$ cat src/rtl/instr_fetch_pkg.sv
// Shared types and constants for the instruction fetch unit.
// The buffer depth depends on the FETCH_BUF_EN macro: 2 entries when it is
// defined, so fetching continues through one cycle of stall; 1 entry otherwise.
package temp;

    // Fetch FSM states.
    typedef enum logic [1:0] {
        FETCH   = 2'b00,  // free to issue a request
        WAIT    = 2'b01,  // one request outstanding
        DISCARD = 2'b10   // outstanding response will be dropped
    } fetch_state_t;

`ifdef FETCH_BUF_EN
    localparam int FETCH_DEPTH = 2;
`else
    localparam int FETCH_DEPTH = 1;
`endif

    // Byte distance between consecutive instruction words.
    localparam int PC_STEP = 4;

    // Instruction field slices handed to the control unit.
    localparam int OPCODE_LSB = 0;
    localparam int OPCODE_MSB = 6;
    localparam int FUNCT3_LSB = 12;
    localparam int FUNCT3_MSB = 14;
    localparam int FUNCT7_LSB = 25;
    localparam int FUNCT7_MSB = 31;

endpackage

$ cat src/rtl/instr_fetch_fifo.sv
// Small instruction buffer for the fetch unit: holds {pc, instruction}
// records.
// Pop and push may happen in the same cycle even when full.
// A flush empties the buffer in one cycle.
// dout reads as zero while the buffer is empty.
module fetch_fifo #(
    parameter int DEPTH = 1,
    parameter int WIDTH = 64
) (
    input  logic             clk,
    input  logic             rst_n,
    input  logic             push,
    input  logic             pop,
    input  logic             flush,
    output logic             full,
    output logic             empty,
    input  logic [WIDTH-1:0] din,
    output logic [WIDTH-1:0] dout
);

    localparam int PTR_W = (DEPTH > 1) ? $clog2(DEPTH) : 1;
    localparam int CNT_W = $clog2(DEPTH + 1);
    localparam int SLOTS = 2 ** PTR_W;
    localparam logic [PTR_W-1:0] PTR_LAST = PTR_W'(DEPTH - 1);
    localparam logic [CNT_W-1:0] CNT_FULL = CNT_W'(DEPTH);

    logic [WIDTH-1:0] mem_r [0:SLOTS-1];
    logic [PTR_W-1:0] wr_ptr_r;
    logic [PTR_W-1:0] rd_ptr_r;
    logic [CNT_W-1:0] count_r;
    logic             do_push_s;
    logic             do_pop_s;

    // Pointer advance with wrap at the last real slot.
    function automatic logic [PTR_W-1:0] ptr_inc(input logic [PTR_W-1:0] p);
        if (p == PTR_LAST) begin
            return '0;
        end else begin
            return p + PTR_W'(1);
        end
    endfunction

    assign do_pop_s  = pop & ~empty;
    assign do_push_s = push & (~full | pop);
    assign full      = (count_r == CNT_FULL);
    assign empty     = (count_r == '0);
    assign dout      = empty ? '0 : mem_r[rd_ptr_r];

    // Pointer and occupancy tracking; flush drops every held entry.
    always_ff @(posedge clk or negedge rst_n) begin
        if (!rst_n) begin
            wr_ptr_r <= '0;
            rd_ptr_r <= '0;
            count_r  <= '0;
        end else if (flush) begin
            wr_ptr_r <= '0;
            rd_ptr_r <= '0;
            count_r  <= '0;
        end else begin
            if (do_push_s) begin
                wr_ptr_r <= ptr_inc(wr_ptr_r);
            end
            if (do_pop_s) begin
                rd_ptr_r <= ptr_inc(rd_ptr_r);
            end
            case ({do_push_s, do_pop_s})
                2'b10:   count_r <= count_r + CNT_W'(1);
                2'b01:   count_r <= count_r - CNT_W'(1);
                default: count_r <= count_r;
            endcase
        end
    end

    // Entry storage; cleared at reset so the head reads zero.
    always_ff @(posedge clk or negedge rst_n) begin
        if (!rst_n) begin
            for (int i = 0; i < SLOTS; i++) begin
                mem_r[i] <= '0;
            end
        end else if (do_push_s && !flush) begin
            mem_r[wr_ptr_r] <= din;
        end
    end

endmodule

$ cat src/rtl/instr_fetch.sv
// Instruction fetch unit: issues one word fetch at a time, buffers the
// responses with their addresses and presents the head to decode.
// A taken branch flushes the buffer and redirects; a response still in flight
// at that moment is dropped.
// Define FETCH_BUF_EN for a 2-entry buffer (default build: 1 entry).
module instr_fetch
    import temp::*;
#(
    parameter int              XLEN     = 32,
    parameter logic [XLEN-1:0] RESET_PC = 32'h0000_0000
) (
    input  logic            clk,
    input  logic            rst_n,
    output logic            imem_req,
    output logic [XLEN-1:0] imem_addr,
    input  logic            imem_valid,
    input  logic [XLEN-1:0] imem_rdata,
    input  logic            branch_taken,
    input  logic [XLEN-1:0] branch_target,
    input  logic            stall_in,
    output logic            instr_valid,
    output logic [XLEN-1:0] instr_out,
    output logic [XLEN-1:0] pc_out,
    output logic [6:0]      opcode_out,
    output logic [2:0]      funct3_out,
    output logic [6:0]      funct7_out
);

    localparam logic [XLEN-1:0] RESET_PC_ALIGNED = {RESET_PC[XLEN-1:2], 2'b00};
    localparam logic [XLEN-1:0] PC_INC           = XLEN'(PC_STEP);

    fetch_state_t      state_r;
    fetch_state_t      state_nx_s;
    logic [XLEN-1:0]   next_pc_r;
    logic [XLEN-1:0]   next_pc_nx_s;
    logic [XLEN-1:0]   addr_r;
    logic [XLEN-1:0]   addr_nx_s;
    logic              req_r;
    logic              req_nx_s;
    logic [XLEN-1:0]   target_s;
    logic              resp_s;
    logic              room_s;
    logic              push_s;
    logic              pop_s;
    logic              flush_s;
    logic              full_s;
    logic              empty_s;
    logic [2*XLEN-1:0] fifo_din_s;
    logic [2*XLEN-1:0] fifo_dout_s;

    assign target_s   = {branch_target[XLEN-1:2], 2'b00};
    // A response is never expected in the cycle its request is on the bus;
    // this also screens out a stale strobe left over from before a reset.
    assign resp_s     = imem_valid & ~req_r;
    assign pop_s      = ~empty_s & ~stall_in & ~branch_taken;
    assign flush_s    = branch_taken;
    assign room_s     = ~full_s | pop_s;
    assign fifo_din_s = {addr_r, imem_rdata};

    // Next-state, redirect and request decisions; branch_taken wins over all.
    always_comb begin
        state_nx_s   = state_r;
        next_pc_nx_s = next_pc_r;
        addr_nx_s    = addr_r;
        req_nx_s     = 1'b0;
        push_s       = 1'b0;
        case (state_r)
            FETCH: begin
                if (branch_taken) begin
                    next_pc_nx_s = target_s;
                end else if (room_s) begin
                    req_nx_s     = 1'b1;
                    addr_nx_s    = next_pc_r;
                    next_pc_nx_s = next_pc_r + PC_INC;
                    state_nx_s   = WAIT;
                end else begin
                    state_nx_s   = FETCH;
                end
            end
            WAIT: begin
                if (resp_s && branch_taken) begin
                    next_pc_nx_s = target_s;
                    state_nx_s   = FETCH;
                end else if (resp_s) begin
                    push_s       = 1'b1;
                    state_nx_s   = FETCH;
                end else if (branch_taken) begin
                    next_pc_nx_s = target_s;
                    state_nx_s   = DISCARD;
                end else begin
                    state_nx_s   = WAIT;
                end
            end
            DISCARD: begin
                if (branch_taken) begin
                    next_pc_nx_s = target_s;
                end else begin
                    next_pc_nx_s = next_pc_r;
                end
                if (resp_s) begin
                    state_nx_s = FETCH;
                end else begin
                    state_nx_s = DISCARD;
                end
            end
            default: begin
                state_nx_s = FETCH;
            end
        endcase
    end

    // FSM state, fetch pointer and the registered request bus.
    always_ff @(posedge clk or negedge rst_n) begin
        if (!rst_n) begin
            state_r   <= FETCH;
            next_pc_r <= RESET_PC_ALIGNED;
            addr_r    <= '0;
            req_r     <= 1'b0;
        end else begin
            state_r   <= state_nx_s;
            next_pc_r <= next_pc_nx_s;
            addr_r    <= addr_nx_s;
            req_r     <= req_nx_s;
        end
    end

    fetch_fifo #(
        .DEPTH (FETCH_DEPTH),
        .WIDTH (2 * XLEN)
    ) u_fifo (
        .clk   (clk),
        .rst_n (rst_n),
        .push  (push_s),
        .pop   (pop_s),
        .flush (flush_s),
        .full  (full_s),
        .empty (empty_s),
        .din   (fifo_din_s),
        .dout  (fifo_dout_s)
    );

    assign imem_req    = req_r;
    assign imem_addr   = addr_r;
    assign instr_valid = ~empty_s;
    assign instr_out   = fifo_dout_s[XLEN-1:0];
    assign pc_out      = fifo_dout_s[2*XLEN-1:XLEN];
    assign opcode_out  = instr_out[OPCODE_MSB:OPCODE_LSB];
    assign funct3_out  = instr_out[FUNCT3_MSB:FUNCT3_LSB];
    assign funct7_out  = instr_out[FUNCT7_MSB:FUNCT7_LSB];

endmodule

$ cat config.mk
export PLATFORM = asap7
export DESIGN_NAME = instr_fetch
export DESIGN_NICKNAME = d
export VERILOG_FILES = /design/src/rtl/instr_fetch_pkg.sv /design/src/rtl/instr_fetch_fifo.sv /design/src/rtl/instr_fetch.sv
export SDC_FILE = /design/constraint.sdc
export NUM_CORES = 1
export LEC_CHECK = 0
export BUFFER_PORTS_ARGS = -buffer_cell BUFx4_ASAP7_75t_R
export CAP_MARGIN = 20
export CORE_MARGIN = 0.5
export CORE_UTILIZATION = 55
export CORNER = TC
export DETAILED_ROUTE_END_ITERATION = 12
export PLACE_DENSITY = 0.92
export SLEW_MARGIN = 20
export SYNTH_ARGS = -nofsm -noshare
export SYNTH_HDL_FRONTEND = slang
export SYNTH_SLANG_ARGS = --single-unit
$ cat constraint.sdc
# times in ps, capacitances in fF
create_clock -name clk -period 330 [get_ports clk]
set_input_delay 49.5 -clock clk [delete_from_list [all_inputs] [get_ports clk]]
set_output_delay 49.5 -clock clk [all_outputs]
set_load 3 [all_outputs]
======== Word-level counts from Yosys, hierarchy flattened ========
Index checks and enable logic that the tools add are counted.
cells by class
  divide/modulo/power cells ............... 0
  shifts and indexed selects .............. 0
  equal/unequal tests ..................... 7
  multipliers ............................. 0
  reduce and logical (&&, ||, !) cells .... 11
  bitwise logic cells ..................... 12
  order comparisons ....................... 3
  muxes and demuxes ....................... 34
  add/sub/neg operators ................... 5
operator list
  operator               count
  $mux 64                5
  $mux 32                5
  $bwmux 128             1
  $pmux 32 s3            1
  $demux 64 s1           1
  $add 32x3->32 const B  1
  $mux 1                 14
  $mux 2                 5
  $ne 3x3->1 const B     2
  $pmux 2 s3             1
  $reduce_and 3->1       2
  $reduce_bool 3->1      2
  $and 1x1->1            5
  $eq 2x1->1 const B     2
  $eq 2x2->1 const B     2
  $ge 2x2->1 const B     2
  $not 1->1              4
  $not 1->2              2
  $reduce_bool 2->1      2
  $add 1x1->1 const B    3
  $logic_and 1x1->1      3
  $logic_not 2->1        1
  $lt 2x1->1 const B     1
  $ne 2x2->1 const B     1
  4 further kinds        4
word-level totals
  word-level logic and storage cells ...... 81
  input bits .............................. 69
  bits in read-only memories .............. 0
  memories ................................ 0
  RAM bits ................................ 0
  output and inout bits ................... 115
  bits in latches ......................... 0
  flip-flop bits (word level) ............. 198

======== Longest topological paths before layout ========
Gate-level depths: netlist of the first run.
  word-level depth ........................ 9
  mapped depth ............................ 9
  depth with buffers taken out ............ 6

======== By module ========
A second synthesis of the first run with hierarchy kept.
second synthesis, totals
  cells, all modules ...................... 788
  area total of the unflattened synthesis .. 106.624 µm²
by module, submodules not included
  module       instances  area an instance (µm²)  cells each  seq. area each (µm²)
  instr_fetch  1          57.139                  426         25.398
  fetch_fifo   1          49.485                  362         24.640

======== Least setup slack after synthesis of the first run ========
OpenSTA, ideal clock, no wires.
  kind .................................... register to register
  start point ............................. reg next_pc_r[6]
  end point ............................... reg next_pc_r[16]
  buffers on the path ..................... 2
  required time ........................... 321.4 ps
  slack ................................... 9.7 ps
  clock period less this slack ............ 320.3 ps
  data arrival time ....................... 311.6 ps
  library setup time ...................... 8.6 ps
  stages on the path, launching flop included .. 8
  cell sequence ........................... DFFASRHQNx1 > OR5x1 > BUFx3 > OR5x1 > BUFx6f > OR3x1 > AND5x1 > AO221x2
on the way
  cells in the longest elaborated chain, start to end .. 4
ends and longest elaborated chain
  item                    line                RTL
  start, declared         instr_fetch.sv:34   logic [XLEN-1:0] next_pc_r;
  start signal, assigned  instr_fetch.sv:121  next_pc_r <= next_pc_nx_s;
  $add 32x3->32           instr_fetch.sv:74   next_pc_nx_s = next_pc_r + PC_INC;
  $mux 32                 instr_fetch.sv:71   end else if (room_s) begin
  $mux 32                 instr_fetch.sv:69   if (branch_taken) begin
  $pmux 32 s3             instr_fetch.sv:67   case (state_r)
No other way between the ends. The select of a mux whose other input is x is not followed.
A chain may end at the register's enable or synchronous reset.

======== Worst setup path in the final report of the first run ========
  start point ............................. reg u_fifo.count_r (netlist: u_fifo.full)
  end point ............................... out instr_out[12]
on the way
  cells in the longest elaborated chain, start to end .. 1
ends and longest elaborated chain
  item                    line                    RTL
  start, declared         instr_fetch_fifo.sv:30  logic [CNT_W-1:0] count_r;
  start signal, assigned  instr_fetch_fifo.sv:67  2'b10: count_r <= count_r + CNT_W'(1);
  start signal, assigned  instr_fetch_fifo.sv:68  2'b01: count_r <= count_r - CNT_W'(1);
  start signal, assigned  instr_fetch_fifo.sv:69  default: count_r <= count_r;
  $mux 64                 instr_fetch_fifo.sv:47  assign dout = empty ? '0 : mem_r[rd_ptr_r];
  end, declared           instr_fetch.sv:22       output logic [XLEN-1:0] instr_out,
No other way between the ends.

==> out/qor.txt, run 1 <==
Vias per cell -> 6.79
Residual DRC count -> 0
Register area -> 50.0 um2
Area Overhead vs Synth -> 33.7%
Filler instances -> 764
Final hold vios -> 0
Hold slack -> 2.88 ps
Final Net Count -> 1114
Critical path data required time -> 281 ps
Antenna viol nets, final -> 0
Crit path time final -> 328 ps
Worst reg-to-reg path cell count -> 6
Multi-input gate area -> 43.0 um2
Die area -> 211 um2
Worst Tran Pin Value -> 141 ps
Sw frac -> 35.1%
Area fraction in compound gates after synthesis -> 20.4%
Gpl congestion -> 0.540
H-tree lvl count -> 4
Sink Count -> 132
Internal Power -> 1.61 mW
Skew-Pair Late Insertion Delay -> 83 ps
WL M4 -> 359 um
P_leak -> 105 nW
Most frequent cells in the layout -> 182 x BUFx4, 132 x DFFASRHQNx1, 132 x TIEHIx1
Layout cell share with drive strength beyond 1 -> 36.9%
Total design power -> 2.48 mW
Synth Cell Area -> 101 um2
Die Width -> 14.5 um
WL M2 -> 708 um
DP Wirelength -> 1560 um
Starting Density -> 56.7%
Die H -> 14.5 um
Total global-route track usage -> 13.2%
#FFs+latches synth -> 132
Number of port buffers -> 181
Top cells by area in the synthesized netlist -> DFFASRHQNx1 50%, NOR2x1 9.7%, OA21x2 7.5%
Post-synthesis adder-cell area fraction -> 0%
Vias -> 7825
# diodes -> 0
WL final -> 2230 um
Syn. warnings -> 1
Flop pwr share -> 38.6%
Max-cap violations -> 0
Worst-case clock buffer depth -> 2
Synth Instances -> 703
CTS tree -> done
Psw -> 0.870 mW
Drt initial violations -> 259
Period utilisation layout -> 99.5%
Simple-gate area share of the yosys netlist -> 22.1%
CTS buffer count -> 17
Post-synth top area cell -> DFFASRHQNx1
Num rows -> 49
Post-CTS Setup Repair Bufs -> 0
Clock Power Share -> 19.0%
WL/cell -> 1.94 um
Worst Hold Class -> in2async
Endpoint class of the critical path -> output pin
Status -> finished, final reports clean
Core region area -> 178 um2
Ports -> 184
Max Fanout on Critical Path -> 64
FMAX -> 3040 MHz
Register area share after synthesis -> 49.7%
First-pass GRT wire length -> 3570 um
Final Core Density -> 75.8%
Post-Syn Area per Cell -> 0.143 um2
Worst Path Class, Setup -> reg2out
Final setup fails -> 0
Vias in the first global route -> 7065
RSZ-0062 raised after global routing -> yes
M3 Routed Length -> 1100 um
Clk slew on worst S/H paths -> 13 ps
Largest family of logic cells by synthesized area -> simple AND/OR/NAND/NOR gates
Pwr/cell area -> 18400 nW/um2
Combinational cell fraction of total power -> 42.5%
First-pass DRT Iterations -> 4
Setup_tns -> 0 ps
XOR/XNOR Fraction of Synth Area -> 0.159%
Worst Skew -> 4.99 ps
Root Driver -> BUFx4
Arr. time, crit path -> 279 ps
Largest net degree at the start of global routing -> 67
Grt ovf -> 0
Worst setup SP type -> flop
Worst-case vdd ir drop -> 5.86 mV
Slew Viols, Final -> 0
Yosys cell types -> 30
Synth top area share -> 49.7%
Slew margin rel. -> 55.9%
Commonest non-fill, non-tap cell in the layout -> BUFx4
[critical path, stage by stage, from the launching register on]
cell	delay, ps
DFFASRHQNx1	71
BUFx24	44
NOR2x1	27
BUFx4	34
[logic make-up after synthesis]
kind of cell | count (synthesis)
xor gates and xnor gates | 1
and+or+nand+nor | 249
AOI/OAI and AO/OA | 190
DFF | 132
buffers and inverters | 130
other | 1
[sequential cells by signal, indices dropped and copies added (netlist names)]
| name | count |
|---|---|
| imem_addr | 32 |
| u_fifo.full | 1 |
| state_r | 2 |
| u_fifo.mem_r | 64 |
| imem_req | 1 |
| next_pc_r | 32 |
[synthesized netlist by cell type]
| library cell | count |
|---|---|
| DFFASRHQNx1 | 132 |
| NOR2x1 | 112 |
| OA21x2 | 74 |
| NAND2x1 | 72 |
| INVx1 | 65 |
| BUFx2 | 62 |
| AO21x1 | 52 |
| OR3x1 | 20 |
| AO32x1 | 14 |
| OR4x1 | 14 |
| AND2x2 | 10 |
| AO22x1 | 10 |
| OAI22x1 | 10 |
| AOI21x1 | 8 |
| OR2x2 | 8 |
| AOI22x1 | 6 |
| OR5x1 | 6 |
| OAI21x1 | 5 |
| AND4x1 | 4 |
| AO221x1 | 3 |
| OA211x2 | 3 |
| OA22x2 | 3 |
| AND5x1 | 2 |
| BUFx6f | 2 |
| AND3x1 | 1 |
| AO211x2 | 1 |
| AO221x2 | 1 |
| BUFx3 | 1 |
| TIEHIx1 | 1 |
| XOR2x2 | 1 |
[routing by layer]
layer,vias to the layer above,share of wire (%),track usage [%]
M6,0,0,0
M3,696,49,26.1
M1,2878,-,-
M7,-,0,0
M4,88,16,3.87
M2,4161,32,31.8
M5,2,2.6,3.11
[what timing repair did]
action,4_1_cts,5_1_grt
pin swaps,0,0
setup endpoints to repair,44,32
hold buffers,41,1
gates resized for setup,2,4
hold endpoints to repair,89,1
[power groups by stage]
| stage | Clock, mW | Sequential, mW | Combinational (mW) |
|---|---|---|---|
| 4_1_cts | 0.471 | 0.953 | 1.05 |
| 6_report | 0.470 | 0.956 | 1.05 |
| 3_3_place_gp | 0 | 0.955 | 1.02 |
| 5_1_grt | 0.486 | 0.968 | 1.09 |
| 3_5_place_dp | 0 | 0.961 | 1.03 |
| 2_1_floorplan | 0 | 0.950 | 0.744 |
[path summary, 6_finish.rpt]
| check | start | to | slack [ps] |
|---|---|---|---|
| max | u_fifo.full | instr_out[12] | 2 |
| min | rst_n | next_pc_r[5] | 3 |
| max reg2reg | u_fifo.full | u_fifo.mem_r[70] | 12 |
| min reg2reg | imem_addr[24] | imem_addr[24] | 60 |
| max in group asynchronous | rst_n | imem_addr[26] | 204 |
| min in group clk | branch_target[16] | next_pc_r[16] | 6 |
[stage by stage]
stage | setup WS (ps) | area, um2 | std cells
2_1_floorplan | 9.72 | 107 | 834
3_3_place_gp | 22.7 | 126 | 1082
3_5_place_dp | 20.1 | 126 | 1082
4_1_cts | 6.15 | 134 | 1152
5_1_grt | -2.96 | 135 | 1153
6_report | 1.56 | 135 | 1153
[area by class of cell]
type | instances | area share (%)
clock buffers | 27 | 3.58
clock inverters | 2 | 0.108
inverters | 65 | 2.12
multi-input cells | 440 | 31.9
flip-flops and latches | 132 | 37.1
well taps | 98 | 2.12
tie cells | 132 | 4.28
repair buffers | 257 | 18.7
Power figures use the tool's default switching activity.
==> run 2: changes to the inputs <==
--- a/config.mk
+++ b/config.mk
@@ -7,11 +7,13 @@
 export LEC_CHECK = 0
 export BUFFER_PORTS_ARGS = -buffer_cell BUFx4_ASAP7_75t_R
 export CAP_MARGIN = 20
+export CELL_PAD_IN_SITES_DETAIL_PLACEMENT = 0
+export CELL_PAD_IN_SITES_GLOBAL_PLACEMENT = 1
 export CORE_MARGIN = 0.5
-export CORE_UTILIZATION = 55
+export CORE_UTILIZATION = 44
 export CORNER = TC
 export DETAILED_ROUTE_END_ITERATION = 12
-export PLACE_DENSITY = 0.92
+export PLACE_DENSITY = 0.93
 export SLEW_MARGIN = 20
 export SYNTH_ARGS = -nofsm -noshare
 export SYNTH_HDL_FRONTEND = slang
==> run 2 against run 1 <==
Clock-buffer cell count down 4. Combinational power is essentially flat. Utilization is 14 points lower. Largest power group unchanged.
==> out/qor.txt, run 2 (synthesis results as in run 1) <==
Status -> finished, final reports clean
Sink Count -> 132
Worst Tran Pin Value -> 136 ps
Core region area -> 224 um2
WL M4 -> 317 um
Reg with most FFs -> u_fifo.mem_r
Clock Power Share -> 19.4%
Hold slack -> 6.17 ps
CTS buffer count -> 17
Final hold vios -> 0
Die H -> 16.1 um
Worst-case vdd ir drop -> 5.32 mV
Ports -> 184
Commonest non-fill, non-tap cell in the layout -> BUFx4
Grt ovf -> 0
Most frequent cells in the layout -> 175 x BUFx4, 132 x DFFASRHQNx1, 132 x TIEHIx1
Die area -> 260 um2
Worst Hold Class -> in2reg
Residual DRC count -> 0
Worst-case clock buffer depth -> 2
Largest net degree at the start of global routing -> 74
Critical path data required time -> 281 ps
Placed Cells -> 1100
Num rows -> 55
Crit path time final -> 315 ps
M3 Routed Length -> 1140 um
Sw frac -> 35.7%
Vias in the first global route -> 7007
Period utilisation layout -> 95.4%
WL/cell -> 1.97 um
Worst Skew -> 5.32 ps
Total design power -> 2.53 mW
Total global-route track usage -> 10.8%
Gpl congestion -> 0.527
Setup_tns -> 0 ps
Root Driver -> BUFx4
Area Overhead vs Synth -> 37.6%
Skew-Pair Late Insertion Delay -> 84 ps
Arr. time, crit path -> 265 ps
Vias per cell -> 6.54
Vias -> 7731
Endpoint class of the critical path -> output pin
H-tree lvl count -> 4
WL final -> 2320 um
Max Fanout on Critical Path -> 16
Slew margin rel. -> 57.4%
Worst setup SP type -> flop
Worst Path Class, Setup -> reg2out
CTS tree -> done
First-pass DRT Iterations -> 4
WL M2 -> 811 um
Layout cell share with drive strength beyond 1 -> 39.2%
Drt initial violations -> 176
Final Non-Filler Cells -> 1182
Combinational cell fraction of total power -> 42.6%
Flop pwr share -> 38.0%
Filler instances -> 1140
RSZ-0062 raised after global routing -> no
Antenna viol nets, final -> 0
Starting Density -> 45.0%
Slew Viols, Final -> 0
P_leak -> 112 nW
Final Net Count -> 1128
Psw -> 0.905 mW
Max-cap violations -> 0
FMAX -> 3180 MHz
Clk slew on worst S/H paths -> 15 ps
DP Wirelength -> 1650 um
First-pass GRT wire length -> 3600 um
Number of port buffers -> 181
# diodes -> 0
Pwr/cell area -> 18300 nW/um2
Max reg flops -> 64
Final setup fails -> 0
Internal Power -> 1.63 mW
Die Width -> 16.1 um
## run 2: power groups by stage
| stage | logic [mW] | clock network [mW] | registers [mW] |
|---|---|---|---|
| 3_5_place_dp | 1.04 | 0 | 0.961 |
| 5_1_grt | 1.13 | 0.513 | 0.975 |
| 2_1_floorplan | 0.744 | 0 | 0.950 |
| 6_report | 1.08 | 0.492 | 0.961 |
| 4_1_cts | 1.06 | 0.495 | 0.953 |
| 3_3_place_gp | 1.03 | 0 | 0.956 |
## run 2: per-stage QoR
step,util [%],instance area (um2),worst slack (ps)
after global placement,56.9,127,26.0
after detailed placement,56.9,127,25.6
final,62.0,139,15.1
after global routing,62.0,139,4.03
after floorplan,-,107,9.72
after CTS,61.1,137,3.67
## run 2: repair_timing
action,CTS,global route
hold buffers,43,0
cloned,1,3
pin swaps,0,2
gates resized for setup,7,27
setup endpoints to repair,76,81
endpoints found under the hold margin,68,0
setup buffers,1,2
## run 2: path summary, 6_finish.rpt
check / startpoint / to / slack (ps) / cells past startpoint
worst max-delay path: u_fifo.full / instr_out[3] / 15 / 5
worst min-delay path: branch_target[16] / next_pc_r[16] / 6 / 2
worst max register to register: next_pc_r[5] / next_pc_r[31] / 18 / 6
worst min register to register: imem_addr[24] / imem_addr[24] / 62 / 1
max in group asynchronous: rst_n / imem_addr[30] / 261 / 3
min in group asynchronous: rst_n / u_fifo.mem_r[121] / 15 / 3
## run 2: layout make-up
cell class | instances | area, um2 | area share (%)
tie cells | 132 | 5.77 | 4.16
clock inverters | 9 | 0.773 | 0.557
multi-input cells | 440 | 43.8 | 31.6
clock buffers | 23 | 4.53 | 3.27
inverters | 65 | 2.86 | 2.06
repair buffers | 271 | 27.7 | 19.9
flip-flops and latches | 132 | 50.0 | 36.1
well taps | 110 | 3.21 | 2.31
## run 2: per-layer routing
metal  vias up  share of wire, %  GRT usage, %
M1        2909                 -             -
M2        4143                35          26.1
M3         586                49          20.8
M4          93                14          3.94
M5           0               2.5          2.47
M6           0                 0             0
M7           -                 0             0
## run 2: critical path, cell delays in order (launching register included)
cell and delay (ps):
DFFASRHQNx1 60, BUFx6f 25, BUFx6f 20, BUFx16f 27, NOR2x1 16, BUFx4 30
==> run 3: changes to the inputs <==
==> constraint.sdc (replaced) <==
# times in ps, capacitances in fF
create_clock -name clk -period 330 [get_ports clk]
set_input_delay 66 -clock clk [delete_from_list [all_inputs] [get_ports clk]]
set_output_delay 66 -clock clk [all_outputs]
set_load 3 [all_outputs]
==> run 3 against run 2 <==
Clock skew up 2.1 ps. Final cell count down 3.1%. Critical path type unchanged. Via count down 2.2%. Highest routed layer unchanged. Critical endpoint is now instr_out[11]. Largest cell class unchanged.
==> out/qor.txt, run 3 (synthesis results as in run 1) <==
Max Fanout on Critical Path -> 16
CTS tree -> done
Worst Tran Pin Value -> 99.0 ps
Worst Skew -> 7.37 ps
First-pass DRT Iterations -> 4
Vias in the first global route -> 6707
Skew-Pair Late Insertion Delay -> 86 ps
Max-cap violations -> 0
Largest net degree at the start of global routing -> 46
Gpl congestion -> 0.530
Hold slack -> 1.81 ps
CP Cell Sequence -> BUFx6f -> BUFx16f -> NOR2x1 -> BUFx4
Worst-case vdd ir drop -> 5.76 mV
Arr. time, crit path -> 263 ps
Grt ovf -> 0
Final hold vios -> 0
Die Width -> 16.1 um
Slew margin rel. -> 69.1%
Worst path slowest cell -> DFFASRHQNx1
Number of port buffers -> 181
First-pass GRT wire length -> 3470 um
Clk slew on worst S/H paths -> 16 ps
Root Driver -> BUFx4
Worst setup SP type -> flop
Status -> finished, final reports clean
Vias -> 7563
# diodes -> 0
Antenna viol nets, final -> 0
Setup_tns -> 0 ps
Area Overhead vs Synth -> 38.9%
Die H -> 16.1 um
Worst Hold Class -> in2async
Delay of the slowest cell on the worst path -> 60 ps
DP Wirelength -> 1650 um
Layout cell share with drive strength beyond 1 -> 40.0%
CTS buffer count -> 17
P_leak -> 120 nW
Sink Count -> 132
WL/cell -> 2.01 um
FMAX -> 3040 MHz
Num rows -> 55
Crit path time final -> 329 ps
H-tree lvl count -> 4
Period utilisation layout -> 99.7%
Final Net Count -> 1091
Buf/Inv on CP -> 3
Drt initial violations -> 197
RSZ-0062 raised after global routing -> yes
Total global-route track usage -> 10.5%
Starting Density -> 45.0%
Vias per cell -> 6.61
Pwr/cell area -> 18300 nW/um2
Critical path data required time -> 264 ps
Final setup fails -> 0
Residual DRC count -> 0
Core region area -> 224 um2
Slew Viols, Final -> 0
Die area -> 260 um2
Delay-heaviest family, CP -> buffers and inverters
Max reg flops -> 64
Endpoint class of the critical path -> output pin
Most frequent cells in the layout -> 132 x DFFASRHQNx1, 132 x TIEHIx1, 124 x BUFx4
Reg with most FFs -> u_fifo.mem_r
WL final -> 2300 um
Final Core Density -> 62.5%
Worst-case clock buffer depth -> 2
Ports -> 184
Worst Path Class, Setup -> reg2out
[run 3: cell count changes in the layout (fill, tap and decap cells not counted), moves of 2 or more]
cell / previous run / this run
BUFx4f: 8 / 20
NOR2x1: 97 / 67
BUFx6f: 9 / 52
BUFx4: 175 / 124
INVx6: 0 / 3
BUFx10: 21 / 18
BUFx2: 43 / 1
NOR2x2: 15 / 45
INVx3: 4 / 2
[run 3: final timing paths]
path,cells past startpoint,end,slack [ps],from
max in group asynchronous,3,u_fifo.mem_r[76],225,rst_n
worst min register to register,1,imem_addr[24],60,imem_addr[24]
worst min-delay path,2,next_pc_r[2],2,rst_n
worst max-delay path,4,instr_out[11],1,u_fifo.full
min in group clk,3,next_pc_r[18],7,branch_target[18]
worst max register to register,7,imem_addr[9],13,state_r[0]
[run 3: repair_timing]
action | 4_1_cts | 5_1_grt
hold endpoints to repair | 22 | 0
resized for setup | 12 | 146
hold buffers | 1 | 0
pin swaps | 0 | 17
gates cloned | 1 | 4
setup buffers | 1 | 3
setup endpoints to repair | 75 | 68
[run 3: area by class of cell]
type | instances | area, um2
inverter | 65 | 2.87
tie | 132 | 5.77
clock inverter | 12 | 1.17
tap | 110 | 3.21
timing repair buffer | 234 | 27.4
fill | 1115 | 83.8
multi-input combinational | 440 | 45.6
sequential | 132 | 50.0
clock buffer | 20 | 3.95
[run 3: layer usage]
layer	vias up	part of all wire (%)	wire (um)	global-route usage (%)
M1	2835	-	-	-
M2	4060	37	843	26.6
M3	571	48	1110	19.8
M4	97	13	292	3.06
M5	0	2.2	50	2.36
M6	0	0	0	0
M7	-	0	0	0
[run 3: metrics by stage]
stage	total power [mW]	std cells	instance area, um2	setup WS (ps)
floorplan	1.69	834	107	9.72
global placement	1.99	1104	128	16.4
detailed placement	2.01	1104	128	13.5
CTS	2.50	1139	134	-2.46
global route	2.64	1145	140	-8.08
finish	2.56	1145	140	1.03
[run 3: power by group]
part	total, mW	internal, mW	switching, mW
logic	1.10	0.561	0.541
clock network	0.479	0.267	0.212
registers	0.979	0.785	0.194
total	2.56	1.61	0.947
